### config.mk
export PLATFORM = ihp-sg13g2
export DESIGN_NAME = framebuffer_writer_flat
export DESIGN_NICKNAME = d
export VERILOG_FILES = /design/src/rtl/framebuffer_writer_if.sv /design/src/rtl/framebuffer_writer.sv /design/src/flat_wrapper.sv
export SDC_FILE = /design/constraint.sdc
export NUM_CORES = 1
export LEC_CHECK = 0
export ABC_AREA = 1
export BUFFER_PORTS_ARGS = -buffer_cell sg13g2_buf_1
export CAP_MARGIN = 25
export CORE_ASPECT_RATIO = 0.6
export CORE_MARGIN = 22
export CORE_UTILIZATION = 45
export CTS_CLUSTER_DIAMETER = 120
export DETAILED_ROUTE_END_ITERATION = 10
export GPL_ROUTABILITY_DRIVEN = 0
export PLACE_DENSITY = 0.68
export SLEW_MARGIN = 30
export SYNTH_ARGS = -nofsm -noshare
export SYNTH_HDL_FRONTEND = slang
export SYNTH_SLANG_ARGS = --single-unit
### constraint.sdc
create_clock -name clk -period 5.19 [get_ports clk]
set_clock_uncertainty 0.1 [all_clocks]
set_input_delay 0 -clock clk [delete_from_list [all_inputs] [get_ports clk]]
set_output_delay 0 -clock clk [all_outputs]
set_load 0.05 [all_outputs]
### src/rtl/framebuffer_writer_if.sv
// Pixel-stream and framebuffer write-port bus between the rasteriser, the writer and the BRAM.
interface framebuffer_writer_if #(
  parameter int CORDW  = 16,
  parameter int COLORW = 12,
  parameter int ADDRW  = 17
);
    logic                     pixValid;
    logic signed [CORDW-1:0]  pixX;
    logic signed [CORDW-1:0]  pixY;
    logic        [COLORW-1:0] pixVal;
    logic                     pixReady;
    logic        [ADDRW-1:0]  memAddr;
    logic        [COLORW-1:0] memData;
    logic                     memWe;
    logic                     memReady;

    modport master (
        output pixValid, pixX, pixY, pixVal, memReady,
        input  pixReady, memAddr, memData, memWe
    );

    modport slave (
        input  pixValid, pixX, pixY, pixVal, memReady,
        output pixReady, memAddr, memData, memWe
    );
endinterface

### src/rtl/framebuffer_writer.sv
// Clips rasteriser pixels, converts (x,y) to a linear address, queues writes in a
// first-word-fall-through FIFO and drains them to the framebuffer; also runs full-screen clears.
module framebuffer_writer #(
    parameter int CORDW      = 16,
    parameter int COLORW     = 12,
    parameter int WIDTH      = 320,
    parameter int HEIGHT     = 240,
    parameter int ADDRW      = 17,
    parameter int FIFO_DEPTH = 8
) (
    input  logic                 clk,
    input  logic                 rst,
    framebuffer_writer_if.slave  bus,
    input  logic                 clearStart_i,
    input  logic [COLORW-1:0]    clearVal_i,
    output logic                 busy_o,
    output logic                 clearDone_o,
    output logic [15:0]          clipCount_o
);
    localparam int PW = $clog2(FIFO_DEPTH);
    localparam int EW = ADDRW + COLORW;
    localparam int unsigned LAST = WIDTH * HEIGHT - 1;
    localparam logic signed [CORDW-1:0] W_S = CORDW'(WIDTH);
    localparam logic signed [CORDW-1:0] H_S = CORDW'(HEIGHT);

    localparam logic [1:0] S_IDLE  = 2'd0;
    localparam logic [1:0] S_FLUSH = 2'd1;
    localparam logic [1:0] S_CLEAR = 2'd2;

    logic [1:0]        state_q, state_d;
    logic [EW-1:0]     fifo_q [FIFO_DEPTH];
    logic [PW-1:0]     wptr_q, rptr_q;
    logic [PW:0]       count_q;
    logic [ADDRW-1:0]  clrAddr_q, clrAddr_d;
    logic [COLORW-1:0] clrVal_q, clrVal_d;
    logic              clearDone_q, clearDone_d;
    logic [15:0]       clipCount_q, clipCount_d;

    logic              fifoFull, fifoEmpty, clipped, accept, push, pop;
    logic              pixReady, memWe;
    logic [ADDRW-1:0]  pixAddr, memAddr;
    logic [COLORW-1:0] memData;

    assign fifoFull  = (count_q == (PW+1)'(FIFO_DEPTH));
    assign fifoEmpty = (count_q == '0);

    assign clipped = bus.pixX[CORDW-1] || bus.pixY[CORDW-1] ||
                     (bus.pixX >= W_S) || (bus.pixY >= H_S);
    assign pixAddr = ADDRW'(bus.pixY) * ADDRW'(WIDTH) + ADDRW'(bus.pixX);

    // Outputs are forced quiet while reset is asserted, not just after the async clear settles.
    assign pixReady = !rst && (state_q == S_IDLE) && !fifoFull;
    assign accept   = bus.pixValid && pixReady;
    assign push     = accept && !clipped;
    assign pop      = memWe && bus.memReady && (state_q != S_CLEAR);

    always_comb begin
        memWe   = 1'b0;
        memAddr = '0;
        memData = '0;
        if (!rst) begin
            if (state_q == S_CLEAR) begin
                memWe   = 1'b1;
                memAddr = clrAddr_q;
                memData = clrVal_q;
            end else if (!fifoEmpty) begin
                memWe              = 1'b1;
                {memAddr, memData} = fifo_q[rptr_q];
            end
        end
    end

    assign bus.pixReady = pixReady;
    assign bus.memWe    = memWe;
    assign bus.memAddr  = memAddr;
    assign bus.memData  = memData;
    assign busy_o       = !rst && (state_q != S_IDLE);
    assign clearDone_o  = clearDone_q;
    assign clipCount_o  = clipCount_q;

    always_comb begin
        state_d     = state_q;
        clrAddr_d   = clrAddr_q;
        clrVal_d    = clrVal_q;
        clearDone_d = 1'b0;
        clipCount_d = clipCount_q;
        if (accept && clipped && (clipCount_q != '1))
            clipCount_d = clipCount_q + 16'd1;
        case (state_q)
            S_IDLE: begin
                if (clearStart_i) begin
                    state_d   = S_FLUSH;
                    clrVal_d  = clearVal_i;
                    clrAddr_d = '0;
                end
            end
            S_FLUSH: begin
                if (fifoEmpty)
                    state_d = S_CLEAR;
            end
            S_CLEAR: begin
                if (bus.memReady) begin
                    if (clrAddr_q == ADDRW'(LAST)) begin
                        state_d     = S_IDLE;
                        clearDone_d = 1'b1;
                        clrAddr_d   = '0;
                    end else begin
                        clrAddr_d = clrAddr_q + 1'b1;
                    end
                end
            end
            default: state_d = S_IDLE;
        endcase
    end

    always_ff @(posedge clk or posedge rst) begin
        if (rst) begin
            state_q     <= S_IDLE;
            wptr_q      <= '0;
            rptr_q      <= '0;
            count_q     <= '0;
            clrAddr_q   <= '0;
            clrVal_q    <= '0;
            clearDone_q <= 1'b0;
            clipCount_q <= '0;
        end else begin
            state_q     <= state_d;
            clrAddr_q   <= clrAddr_d;
            clrVal_q    <= clrVal_d;
            clearDone_q <= clearDone_d;
            clipCount_q <= clipCount_d;
            if (push) wptr_q <= wptr_q + 1'b1;
            if (pop)  rptr_q <= rptr_q + 1'b1;
            count_q <= count_q + (PW+1)'(push) - (PW+1)'(pop);
        end
    end

    always_ff @(posedge clk) begin
        if (push)
            fifo_q[wptr_q] <= {pixAddr, bus.pixVal};
    end
endmodule

### src/flat_wrapper.sv
// flat-port wrapper written by rule: the top's interface ports become plain ports
module framebuffer_writer_flat 
#(
    parameter int CORDW      = 16,
    parameter int COLORW     = 12,
    parameter int WIDTH      = 320,
    parameter int HEIGHT     = 240,
    parameter int ADDRW      = 17,
    parameter int FIFO_DEPTH = 8
)
  (clk, rst, clearStart_i, clearVal_i, busy_o, clearDone_o, clipCount_o, bus_pixValid, bus_pixX, bus_pixY, bus_pixVal, bus_memReady, bus_pixReady, bus_memAddr, bus_memData, bus_memWe);
  framebuffer_writer_if #(.CORDW(CORDW), .COLORW(COLORW), .ADDRW(ADDRW)) bus_i ();
  input  logic clk;
  input  logic rst;
  input  logic clearStart_i;
  input  logic [COLORW-1:0] clearVal_i;
  output logic busy_o;
  output logic clearDone_o;
  output logic [15:0] clipCount_o;
  input wire logic [$bits(bus_i.pixValid)-1:0] bus_pixValid;
  input wire logic [$bits(bus_i.pixX)-1:0] bus_pixX;
  input wire logic [$bits(bus_i.pixY)-1:0] bus_pixY;
  input wire logic [$bits(bus_i.pixVal)-1:0] bus_pixVal;
  input wire logic [$bits(bus_i.memReady)-1:0] bus_memReady;
  output wire logic [$bits(bus_i.pixReady)-1:0] bus_pixReady;
  output wire logic [$bits(bus_i.memAddr)-1:0] bus_memAddr;
  output wire logic [$bits(bus_i.memData)-1:0] bus_memData;
  output wire logic [$bits(bus_i.memWe)-1:0] bus_memWe;
  assign bus_i.pixValid = bus_pixValid;
  assign bus_i.pixX = bus_pixX;
  assign bus_i.pixY = bus_pixY;
  assign bus_i.pixVal = bus_pixVal;
  assign bus_i.memReady = bus_memReady;
  assign bus_pixReady = bus_i.pixReady;
  assign bus_memAddr = bus_i.memAddr;
  assign bus_memData = bus_i.memData;
  assign bus_memWe = bus_i.memWe;
  framebuffer_writer #(.CORDW(CORDW), .COLORW(COLORW), .WIDTH(WIDTH), .HEIGHT(HEIGHT), .ADDRW(ADDRW), .FIFO_DEPTH(FIFO_DEPTH)) u_core (.clk(clk), .rst(rst), .bus(bus_i), .clearStart_i(clearStart_i), .clearVal_i(clearVal_i), .busy_o(busy_o), .clearDone_o(clearDone_o), .clipCount_o(clipCount_o));
endmodule
==> results.sh, run 1 <==
export IMPL_status="finished, final reports clean"
export IMPL_grt_max_degree=9
export IMPL_drt_pass1_iter_count=4
export IMPL_drv_slew=0
export IMPL_synth_ff_type="dfrbpq_1"
export IMPL_io_pin_count=110
export IMPL_crit_type="flip-flop to flip-flop"
export IMPL_fillers=3204
export IMPL_finalSetupViolations=0
export IMPL_grt_usage_pct=8.45
export IMPL_fmax_mhz=393
export IMPL_finalNonFillerCells=2141
export IMPL_ys_ff_latch=290
export IMPL_grt_pass1_wl_um=84200
export IMPL_synth_top_area_cell="dfrbpq_1"
export IMPL_syn_inst=1686
export IMPL_synthTopCellsByCount="dfrbpq_1, a21oi_1, nand2_1, nor2_1, nand3_1"
export IMPL_fin_setup_tns_ns=0
export IMPL_area_growth_synth_to_final_pct=20.6
export IMPL_tapCellCount=0
export IMPL_dp_hpwl_um=41500
export IMPL_synth_area_leaders="dfrbpq_1, a21oi_1, nand2_1, nand3_1, nor2_1"
export IMPL_rsz0062_at_grt="false"
export IMPL_fin_nets=2200
export IMPL_drv_fanout=0
export IMPL_fin_crit_sh_pct=49.0
export IMPL_critPathArrivalTime_ns=2.58
export IMPL_fp_dieW_um=356
export IMPL_start_util_pct=45.5
export IMPL_root_buffer="buf_16"
export IMPL_cts_buffer_depth=3
export IMPL_yosysTopAreaCellShare_pct=54.1
export IMPL_die_h_um=231
export IMPL_finalHoldViolCount=0
export IMPL_num_vias=12197
export IMPL_netlist_cell_type_count=30
export IMPL_drc=0
export IMPL_layout_min_cycle_time_ns=2.54
export IMPL_port_buffers=109
export IMPL_synth_most_common_cell="dfrbpq_1"
export IMPL_drv_cap=0
export IMPL_antenna_cells=0
export IMPL_p_per_area_nw_per_um2=215
export IMPL_grt_pass1_vias=12635
export IMPL_cts_buffers=46
export IMPL_ys_warn_count=1
export IMPL_drive_above_1_share_pct=3.97
export IMPL_worstPathRequired_ns=5.23
export IMPL_avgSynthCellArea_sq_um=15.6
export IMPL_core_area_sq_um=57700
export IMPL_vias_per_cell=5.70
export IMPL_overflow=0
export IMPL_path_max_fanout=8
export IMPL_final_area_sq_um=31700
export IMPL_clock_sinks=290
export IMPL_syn_area_sq_um=26300
export IMPL_clk_pin_slew_ns=0.02
export IMPL_ir_worst_vdd_mv=4.00
export IMPL_drtIter0Drc=599
export IMPL_tightest_slew_ns=0.591
export IMPL_grt_antenna_before_repair=0
export IMPL_cts_htree_levels=3
export IMPL_cts_tree="built"
export IMPL_design_die_area_sq_um=82300
export IMPL_routedWlPerCell_um=25.0
export IMPL_worstSkewPairLatency_ns=0.27
export IMPL_ys_seq_area_share_pct=54.1
export IMPL_p_leak_uw=1.79
export IMPL_num_rows=49
export IMPL_wl_um=53400
export IMPL_dpl_cell_area_sq_um=28900
export IMPL_final_antenna_net_count=0
export IMPL_min_path_type="primary input to flip-flop"
export IMPL_slew_headroom_pct=76.4
export IMPL_startpoint_type="flip-flop"
export IMPL_placed_cells=2059
export IMPL_end_kind="flip-flop"
export IMPL_ctsResizeCount=0
worst paths after layout:
path                       slack, ns                  end  cells after the start                start
max                             2.65  u_core.fifo_q[2][4]                     15    u_core.count_q[2]
min                             0.05     u_core.wptr_q[1]                      5         bus_pixValid
max reg2reg                     2.65  u_core.fifo_q[2][4]                     15    u_core.count_q[2]
min reg2reg                     0.18  u_core.fifo_q[5][4]                      2  u_core.fifo_q[5][4]
max in group asynchronous       3.91   u_core.clrVal_q[5]                      6                  rst
min in group asynchronous       0.07    u_core.count_q[0]                      2                  rst
power by group:
| part | total (uW) | switching [uW] | internal, uW |
|---|---|---|---|
| clock network | 2080 | 680 | 1400 |
| registers | 3220 | 52.8 | 3170 |
| logic | 1530 | 1080 | 442 |
layout make-up:
type / count / area (sq um) / share of cell area (%)
Clock buffer: 50 / 2270 / 7.16
Tie cell: 232 / 1680 / 5.31
Multi-Input combinational cell: 1200 / 10700 / 33.8
Timing Repair Buffer: 281 / 2330 / 7.35
Inverter: 88 / 486 / 1.53
Sequential cell: 290 / 14200 / 44.8
layout by cell type, fill, tap and decap left out:
cell type        n
inv_2            1
nand2_2         22
xnor2_1         42
dfrbpq_1       290
nand4_1          4
inv_1           86
mux2_1          13
o21ai_1        100
nor3_2           2
tiehi          232
nand3b_1         2
buf_1          249
nor4_1           4
and2_1           6
inv_4            1
nor2_2           7
nand2b_1       116
a221oi_1         1
buf_16          50
xor2_1          16
dlygate4sd3_1   32
nor3_1          22
a21oi_2          2
a21oi_1        232
nor2_1         199
nand2_1        213
nand3_1        168
and3_1           2
a22oi_1         19
nor2b_1          8
layer usage:
metal	vias up	wire, um	track usage (%)
Metal1	6471	-	-
Metal2	5549	27700	19.7
Metal3	177	24900	14.5
Metal4	0	858	0.0821
Metal5	-	0	0
critical path: stages, from the launching register on:
cell	delay, ns
dfrbpq_1	0.22
inv_1	0.08
nand4_1	0.06
and3_1	0.13
and2_1	0.12
nand2_1	0.15
buf_1	0.18
nor2_1	0.11
inv_1	0.07
nor3_1	0.26
buf_1	0.23
buf_1	0.20
buf_1	0.19
buf_1	0.18
nor2_1	0.06
a21oi_1	0.06
state kept, by name, indices dropped and copies added, names as in the netlist:
name / cells
u_core.clipCount_o: 16
u_core.clrVal_q: 12
u_core.clrAddr_q: 17
u_core.fifo_q: 232
u_core.count_q: 4
u_core.rptr_q: 3
u_core.wptr_q: 3
u_core.clearDone_o: 1
u_core.state_q: 2
logic make-up (layout without fill, tap and decap cells):
group / after synthesis / count (layout) / share of synthesized area [%]
other cells: 1 / 232 / 0.0276
mux: 13 / 13 / 0.898
compound gates: 354 / 354 / 12.4
flops: 290 / 290 / 54.1
simple gates: 775 / 775 / 24.3
buf+inv: 195 / 419 / 5.09
xor+xnor: 58 / 58 / 3.20
per-stage QoR:
stage / power [uW] / hold slack, ns / worst slack [ns] / util, %
finish: 6830 / 0.0527 / 2.65 / 54.9
detailed placement: 4760 / 0.0954 / 2.61 / 50.1
floorplan: 4260 / 0.0313 / 2.63 / -
global placement: 4740 / 0.0939 / 2.71 / 50.1
global route: 7110 / 0.0507 / 2.42 / 54.9
CTS: 6860 / 0.0276 / 2.67 / 54.9
timing repair:
action,4_1_cts,5_1_grt
setup endpoints to repair,0,0
setup buffers,0,0
hold buffers,32,0
endpoints found under the hold margin,162,0
Power figures use the tool's default switching activity.
==> run 2, diff against run 1 <==
ABC_AREA = 0   (was 1)
PLACE_DENSITY = 0.71   (was 0.68)
clock period = 2.2 ns   (was 5.19 ns; I/O delays follow)
==> run 2 against run 1 <==
Critical path depth shrank 4. Synthesized area grew 1.4%. Setup slack lost 2.4 ns. Maximum frequency grew 27%. Cell count shrank 22%. Die area grew 1.2%.
==> results.sh, run 2 <==
export IMPL_grt_pass1_wl_um=77200
export IMPL_end_kind="flip-flop"
export IMPL_layout_min_cycle_time_ns=2.00
export IMPL_startpoint_type="flip-flop"
export IMPL_drive_above_1_share_pct=6.31
export IMPL_worstHoldStart="bus_pixValid"
export IMPL_cts_setup_buffers=0
export IMPL_path_delay_family="simple AND/OR/NAND/NOR gates"
export IMPL_cts_tree="built"
export IMPL_dp_hpwl_um=37800
export IMPL_layout_common_cells="dfrbpq_1, tiehi, mux2_1, buf_1, nand2_1"
export IMPL_ir_worst_vdd_mv=5.87
export IMPL_synthTopCellsByCount="dfrbpq_1, mux2_1, nand2_1, o21ai_1, buf_1"
export IMPL_critPathBufInv=3
export IMPL_ys_warn_count=1
export IMPL_finalNonFillerCells=1665
export IMPL_drv_fanout=0
export IMPL_cts_buffer_depth=3
export IMPL_p_int_uw=12400
export IMPL_clockPowerShare_pct=31.8
export IMPL_antenna_cells=0
export IMPL_netlist_cell_type_count=39
export IMPL_io_pin_count=110
export IMPL_final_antenna_net_count=0
export IMPL_cp_slowest_cell="nor2b_1"
export IMPL_slew_headroom_pct=79.4
export IMPL_seqPwrFrac_pct=49.4
export IMPL_tapCellCount=0
export IMPL_drc=0
export IMPL_r2r_end="u_core.fifo_q[6][9]"
export IMPL_hold_depth=5
export IMPL_cts_htree_levels=3
export IMPL_crit_type="flip-flop to flip-flop"
export IMPL_syn_inst=1244
export IMPL_cp_slowest_stage_delay_ns=0.21
export IMPL_grt_antenna_before_repair=0
export IMPL_fin_setup_tns_ns=0
export IMPL_synth_compound_area_share_pct=6.86
export IMPL_fp_dieW_um=358
export IMPL_synth_top_area_cell="dfrbpq_1"
export IMPL_layout_commonest_cell="dfrbpq_1"
export IMPL_hold_ws_ns=0.140
export IMPL_final_util_pct=54.7
export IMPL_path_max_fanout=6
export IMPL_root_buffer="buf_16"
export IMPL_drt_pass1_iter_count=4
export IMPL_die_h_um=232
export IMPL_tightest_slew_ns=0.517
export IMPL_overflow=0
export IMPL_synth_comb_area_leader="multiplexers"
export IMPL_cts_buffers=46
export IMPL_fin_crit_sh_pct=90.7
export IMPL_holdPathEnd="u_core.clipCount_o[3]"
export IMPL_vias_per_cell=5.97
export IMPL_num_vias=9936
export IMPL_port_buffers=109
export IMPL_area_growth_synth_to_final_pct=19.3
export IMPL_num_rows=49
export IMPL_rsz0062_at_grt="false"
export IMPL_worstPathRequired_ns=2.25
export IMPL_grt_max_degree=9
export IMPL_status="finished, final reports clean"
export IMPL_largest_reg_flops=232
export IMPL_grt_pass1_vias=10962
export IMPL_crit_chain="nor2_1 -> nand2_1 -> a21oi_2 -> and2_1 -> and2_1 -> nor2b_1 -> buf_1 -> nand3_1 -> buf_2 -> buf_1 -> mux2_1"
export IMPL_design_die_area_sq_um=83200
export IMPL_min_path_type="primary input to flip-flop"
export IMPL_wl_um=49600
export IMPL_muxShareOfSynthArea_pct=21.7
export IMPL_power_frac_comb_pct=18.7
export IMPL_finalSetupViolations=0
export IMPL_synth_xor_area_share_pct=3.65
export IMPL_start_util_pct=45.8
export IMPL_p_per_area_nw_per_um2=486
export IMPL_drtIter0Drc=416
export IMPL_final_area_sq_um=31800
export IMPL_clock_sinks=290
export IMPL_clk_pin_slew_ns=0.02
export IMPL_placed_cells=1583
export IMPL_yosysTopAreaCellShare_pct=53.4
export IMPL_drv_slew=0
export IMPL_synth_area_leaders="dfrbpq_1, mux2_1, mux4_1, o21ai_1, nand2_1"
export IMPL_finalHoldViolCount=0
export IMPL_ys_seq_area_share_pct=53.4
export IMPL_fillers=2961
export IMPL_grt_usage_pct=7.81
export IMPL_drv_cap=0
export IMPL_synth_most_common_cell="dfrbpq_1"
export IMPL_synth_ff_type="dfrbpq_1"
export IMPL_routedWlPerCell_um=29.8
export IMPL_fin_nets=1724
export IMPL_reg2reg_slack_ns=0.20
export IMPL_r2r_cells=11
export IMPL_top_register="u_core.fifo_q"
export IMPL_critPathArrivalTime_ns=2.04
export IMPL_ys_ff_latch=290
export IMPL_avgSynthCellArea_sq_um=21.4
export IMPL_worstSkewPairLatency_ns=0.27
export IMPL_synthSimpleGateAreaFrac_pct=9.68
export IMPL_p_leak_uw=1.87
export IMPL_fmax_mhz=501
export IMPL_p_sw_share_pct=19.5
export IMPL_syn_area_sq_um=26600
export IMPL_r2r_start="u_core.state_q[1]"
export IMPL_p_switching_uw=3020
export IMPL_core_area_sq_um=58100
export IMPL_dpl_cell_area_sq_um=29000
[run 2: cell types whose count changed in the layout (fill, tap and decap cells not counted), moves of 58 or more]
cell and change:
a21oi_1 -215, mux2_1 +183, nand3_1 -141, nor2_1 -128, nand2b_1 -106, nand2_1 -84, inv_1 -79, buf_1 -58
mux4_1 +58
[run 2: cell families after synthesis]
kind of cell              Yosys count
and+or+nand+nor                   313
buffers and inverters             133
muxes                             254
xor gates and xnor gates           67
AOI/OAI and AO/OA                 186
other                               1
DFF                               290
[run 2: per-stage QoR]
stage	setup slack [ns]	power, uW
finish	0.205	15400
global placement	0.0112	10500
detailed placement	-0.00586	10500
global route	0.0157	15900
floorplan	0.153	10000
CTS	0.144	15500
[run 2: what timing repair did]
| item | in CTS | in global routing |
|---|---|---|
| hold endpoints to repair | 163 | 0 |
| resized for setup | 0 | 2 |
| endpoints found under the setup margin | 0 | 10 |
| hold buffers | 32 | 0 |
[run 2: how the worst max path moves through the flow]
stage               cells past startpoint                    to  slack (ns)              start
finish                                 11   u_core.fifo_q[6][9]        0.20  u_core.state_q[1]
global route                            9   u_core.fifo_q[5][8]        0.02  u_core.state_q[1]
CTS                                     8        bus_memAddr[7]        0.14  u_core.count_q[0]
detailed placement                     11   u_core.fifo_q[6][6]      -0.006        bus_pixX[7]
global placement                        9  u_core.fifo_q[5][14]        0.01        bus_pixX[7]
floorplan                              15  u_core.fifo_q[3][23]        0.15                rst
[run 2: area by class of cell]
cell class                 instances  area [sq um]  area share [%]
timing repair buffer             262          2400            7.55
multi-input combinational        820         11200            35.1
inverter                          11          70.8           0.223
sequential                       290         14200            44.7
tie                              232          1680            5.30
clock buffer                      50          2270            7.14
[run 2: layer usage]
| metal | track usage (%) | up-vias | wire length [um] |
|---|---|---|---|
| Metal3 | 14.4 | 115 | 24900 |
| Metal4 | 0 | 4 | 490 |
| Metal2 | 17.0 | 4532 | 24200 |
| Metal1 | - | 5285 | - |
| Metal5 | 0 | - | 60 |
[run 2: power groups by stage]
stage          Combinational [uW]  Sequential (uW)  Clock [uW]
3_3_place_gp                 2820             7680           0
5_1_grt                      3080             7660        5150
4_1_cts                      2900             7630        4950
2_1_floorplan                2340             7670           0
3_5_place_dp                 2850             7690           0
6_report                     2890             7630        4920
[run 2: tightest hold or removal path, cell delays in order]
cell      delay, ns
buf_1          0.08
and2_1         0.09
nand2b_1       0.11
nor3_1         0.11
xor2_1         0.07
==> run 3, diff against run 2 <==
GPL_TIMING_DRIVEN = 0   (was unset)
PLACE_DENSITY = 0.75   (was 0.71)
==> run 3 against run 2 <==
First-iteration DRC count down 7.2%. Core utilization increased by 1.5 points. Sequential share of layout area decreased by 1.2 points. Largest cell class unchanged. Clock power about the same. Total power increased by 1.9%. Via count is 4.9% higher.
==> results.sh, run 3 (synthesis gave the netlist of run 2 again) <==
export IMPL_cts_tree="built"
export IMPL_crit_type="flip-flop to flip-flop"
export IMPL_drv_fanout=0
export IMPL_multiInputGateArea_sq_um=11200
export IMPL_grt_pass1_wl_um=84800
export IMPL_drv_slew=0
export IMPL_cts_buffers=46
export IMPL_path_max_fanout=8
export IMPL_regArea_sq_um=14200
export IMPL_critPathArrivalTime_ns=2.15
export IMPL_die_h_um=232
export IMPL_worstPathRequired_ns=2.24
export IMPL_p_per_area_nw_per_um2=482
export IMPL_largest_reg_flops=232
export IMPL_drive_above_1_share_pct=8.63
export IMPL_core_area_sq_um=58100
export IMPL_clk_pin_slew_ns=0.02
export IMPL_fp_dieW_um=358
export IMPL_num_rows=49
export IMPL_wl_um=56600
export IMPL_tapCellCount=0
export IMPL_routedWlPerCell_um=32.8
export IMPL_worstSkewPairLatency_ns=0.27
export IMPL_r2r_cells=13
export IMPL_grt_pass1_vias=11376
export IMPL_drc=0
export IMPL_tightest_slew_ns=0.508
export IMPL_drt_pass1_iter_count=5
export IMPL_design_die_area_sq_um=83200
export IMPL_crit_top_cell="buf_1"
export IMPL_layout_common_cells="dfrbpq_1, tiehi, buf_1, mux2_1, nand2_1"
export IMPL_layout_commonest_cell="dfrbpq_1"
export IMPL_cts_buffer_depth=3
export IMPL_clock_sinks=290
export IMPL_cp_slowest_cell="buf_1"
export IMPL_fillers=2944
export IMPL_startpoint_type="flip-flop"
export IMPL_grt_usage_pct=8.78
export IMPL_top_register="u_core.fifo_q"
export IMPL_post_place_ws_ns=-1.35
export IMPL_overflow=0
export IMPL_port_buffers=78
export IMPL_p_leak_uw=1.83
export IMPL_r2r_start="u_core.state_q[1]"
export IMPL_status="finished, final reports clean"
export IMPL_end_kind="flip-flop"
export IMPL_start_util_pct=45.8
export IMPL_min_path_type="primary input to asynchronous set/reset pin"
export IMPL_hold_ws_ns=0.0533
export IMPL_io_pin_count=110
export IMPL_grt_max_degree=9
export IMPL_drtIter0Drc=386
export IMPL_num_vias=10420
export IMPL_dp_hpwl_um=44200
export IMPL_cp_slowest_stage_delay_ns=0.26
export IMPL_fin_nets=1786
export IMPL_fin_ws_ns=0.0856
export IMPL_area_growth_synth_to_final_pct=22.6
export IMPL_slew_headroom_pct=79.7
export IMPL_finalSetupViolations=0
export IMPL_root_buffer="buf_16"
export IMPL_layout_min_cycle_time_ns=2.11
export IMPL_reg2reg_slack_ns=0.09
export IMPL_cts_htree_levels=3
export IMPL_drv_cap=0
export IMPL_grt_antenna_before_repair=0
export IMPL_r2r_end="u_core.fifo_q[6][17]"
export IMPL_finalHoldViolCount=0
export IMPL_antenna_cells=0
export IMPL_crit_chain="nor2_2 -> nand2_1 -> a21oi_2 -> and2_2 -> and2_1 -> buf_4 -> nor2b_2 -> buf_1 -> nand3_1 -> buf_1 -> buf_2 -> buf_1 -> mux2_1"
export IMPL_finalPower_uw=15700
export IMPL_fmax_mhz=473
export IMPL_vias_per_cell=6.03
export IMPL_fin_crit_sh_pct=96.1
export IMPL_final_antenna_net_count=0
export IMPL_ir_worst_vdd_mv=10.3
-- run 3: changes by cell type in the layout (fill, tap and decap cells not counted), moves of 4 or more --
cell    previous run  this run
buf_4              9        21
buf_1            191       217
buf_16            50        54
buf_2             24        36
buf_8              6        13
-- run 3: how the worst max path moves through the flow --
stage	startpoint	endpoint	slack (ns)
5_1_grt	u_core.state_q[1]	u_core.fifo_q[6][17]	-0.02
6_report	u_core.state_q[1]	u_core.fifo_q[6][17]	0.09
2_1_floorplan	rst	u_core.fifo_q[3][23]	0.15
4_1_cts	bus_pixY[5]	u_core.fifo_q[1][23]	0.01
3_5_place_dp	rst	u_core.fifo_q[0][14]	-1.35
3_3_place_gp	rst	u_core.fifo_q[0][14]	-0.30
-- run 3: area by class of cell --
cell class              count  area share, %
clock buffers              50           6.95
flip-flops and latches    290           43.5
inverters                  11          0.217
multi-input cells         820           34.2
repair buffers            204           6.17
tie cells                 232           5.16
plain buffers             120           3.74
-- run 3: what timing repair did --
action                                  in CTS  in global routing
setup buffers                                3                  8
gates resized for setup                     47                 25
hold buffers                                33                  0
endpoints found under the setup margin     261                128
pin swaps                                    2                  3
hold endpoints to repair                   165                  0
-- run 3: worst max-delay path, delay by kind of cell (launching register included) --
kind	cells	cell delay (ns)
compound gates	1	0.08
mux	1	0.21
flops	1	0.21
simple gates	6	0.65
buf+inv	5	0.72
-- run 3: metrics by stage --
step	util, %	cell area [sq um]	cells	TNS [ns]
after floorplan	-	28300	1475	0
after global placement	49.7	28900	1553	-22.17
after detailed placement	50.7	29500	1636	-203.36
after CTS	55.8	32500	1720	0
after global routing	56.1	32600	1727	-0.0593
final	56.1	32600	1727	0
-- run 3: power by group --
group	total (uW)	internal [uW]	switching, uW
Combinational	3210	1740	1470
Clock	4920	3300	1610
Sequential	7610	7480	126
-- run 3: routing by layer --
metal / global-route usage (%) / wire length, um / up-vias
Metal1: - / - / 5408
Metal2: 18.4 / 26200 / 4812
Metal3: 16.5 / 29100 / 197
Metal4: 0.315 / 1270 / 3
Metal5: 0 / 63 / -
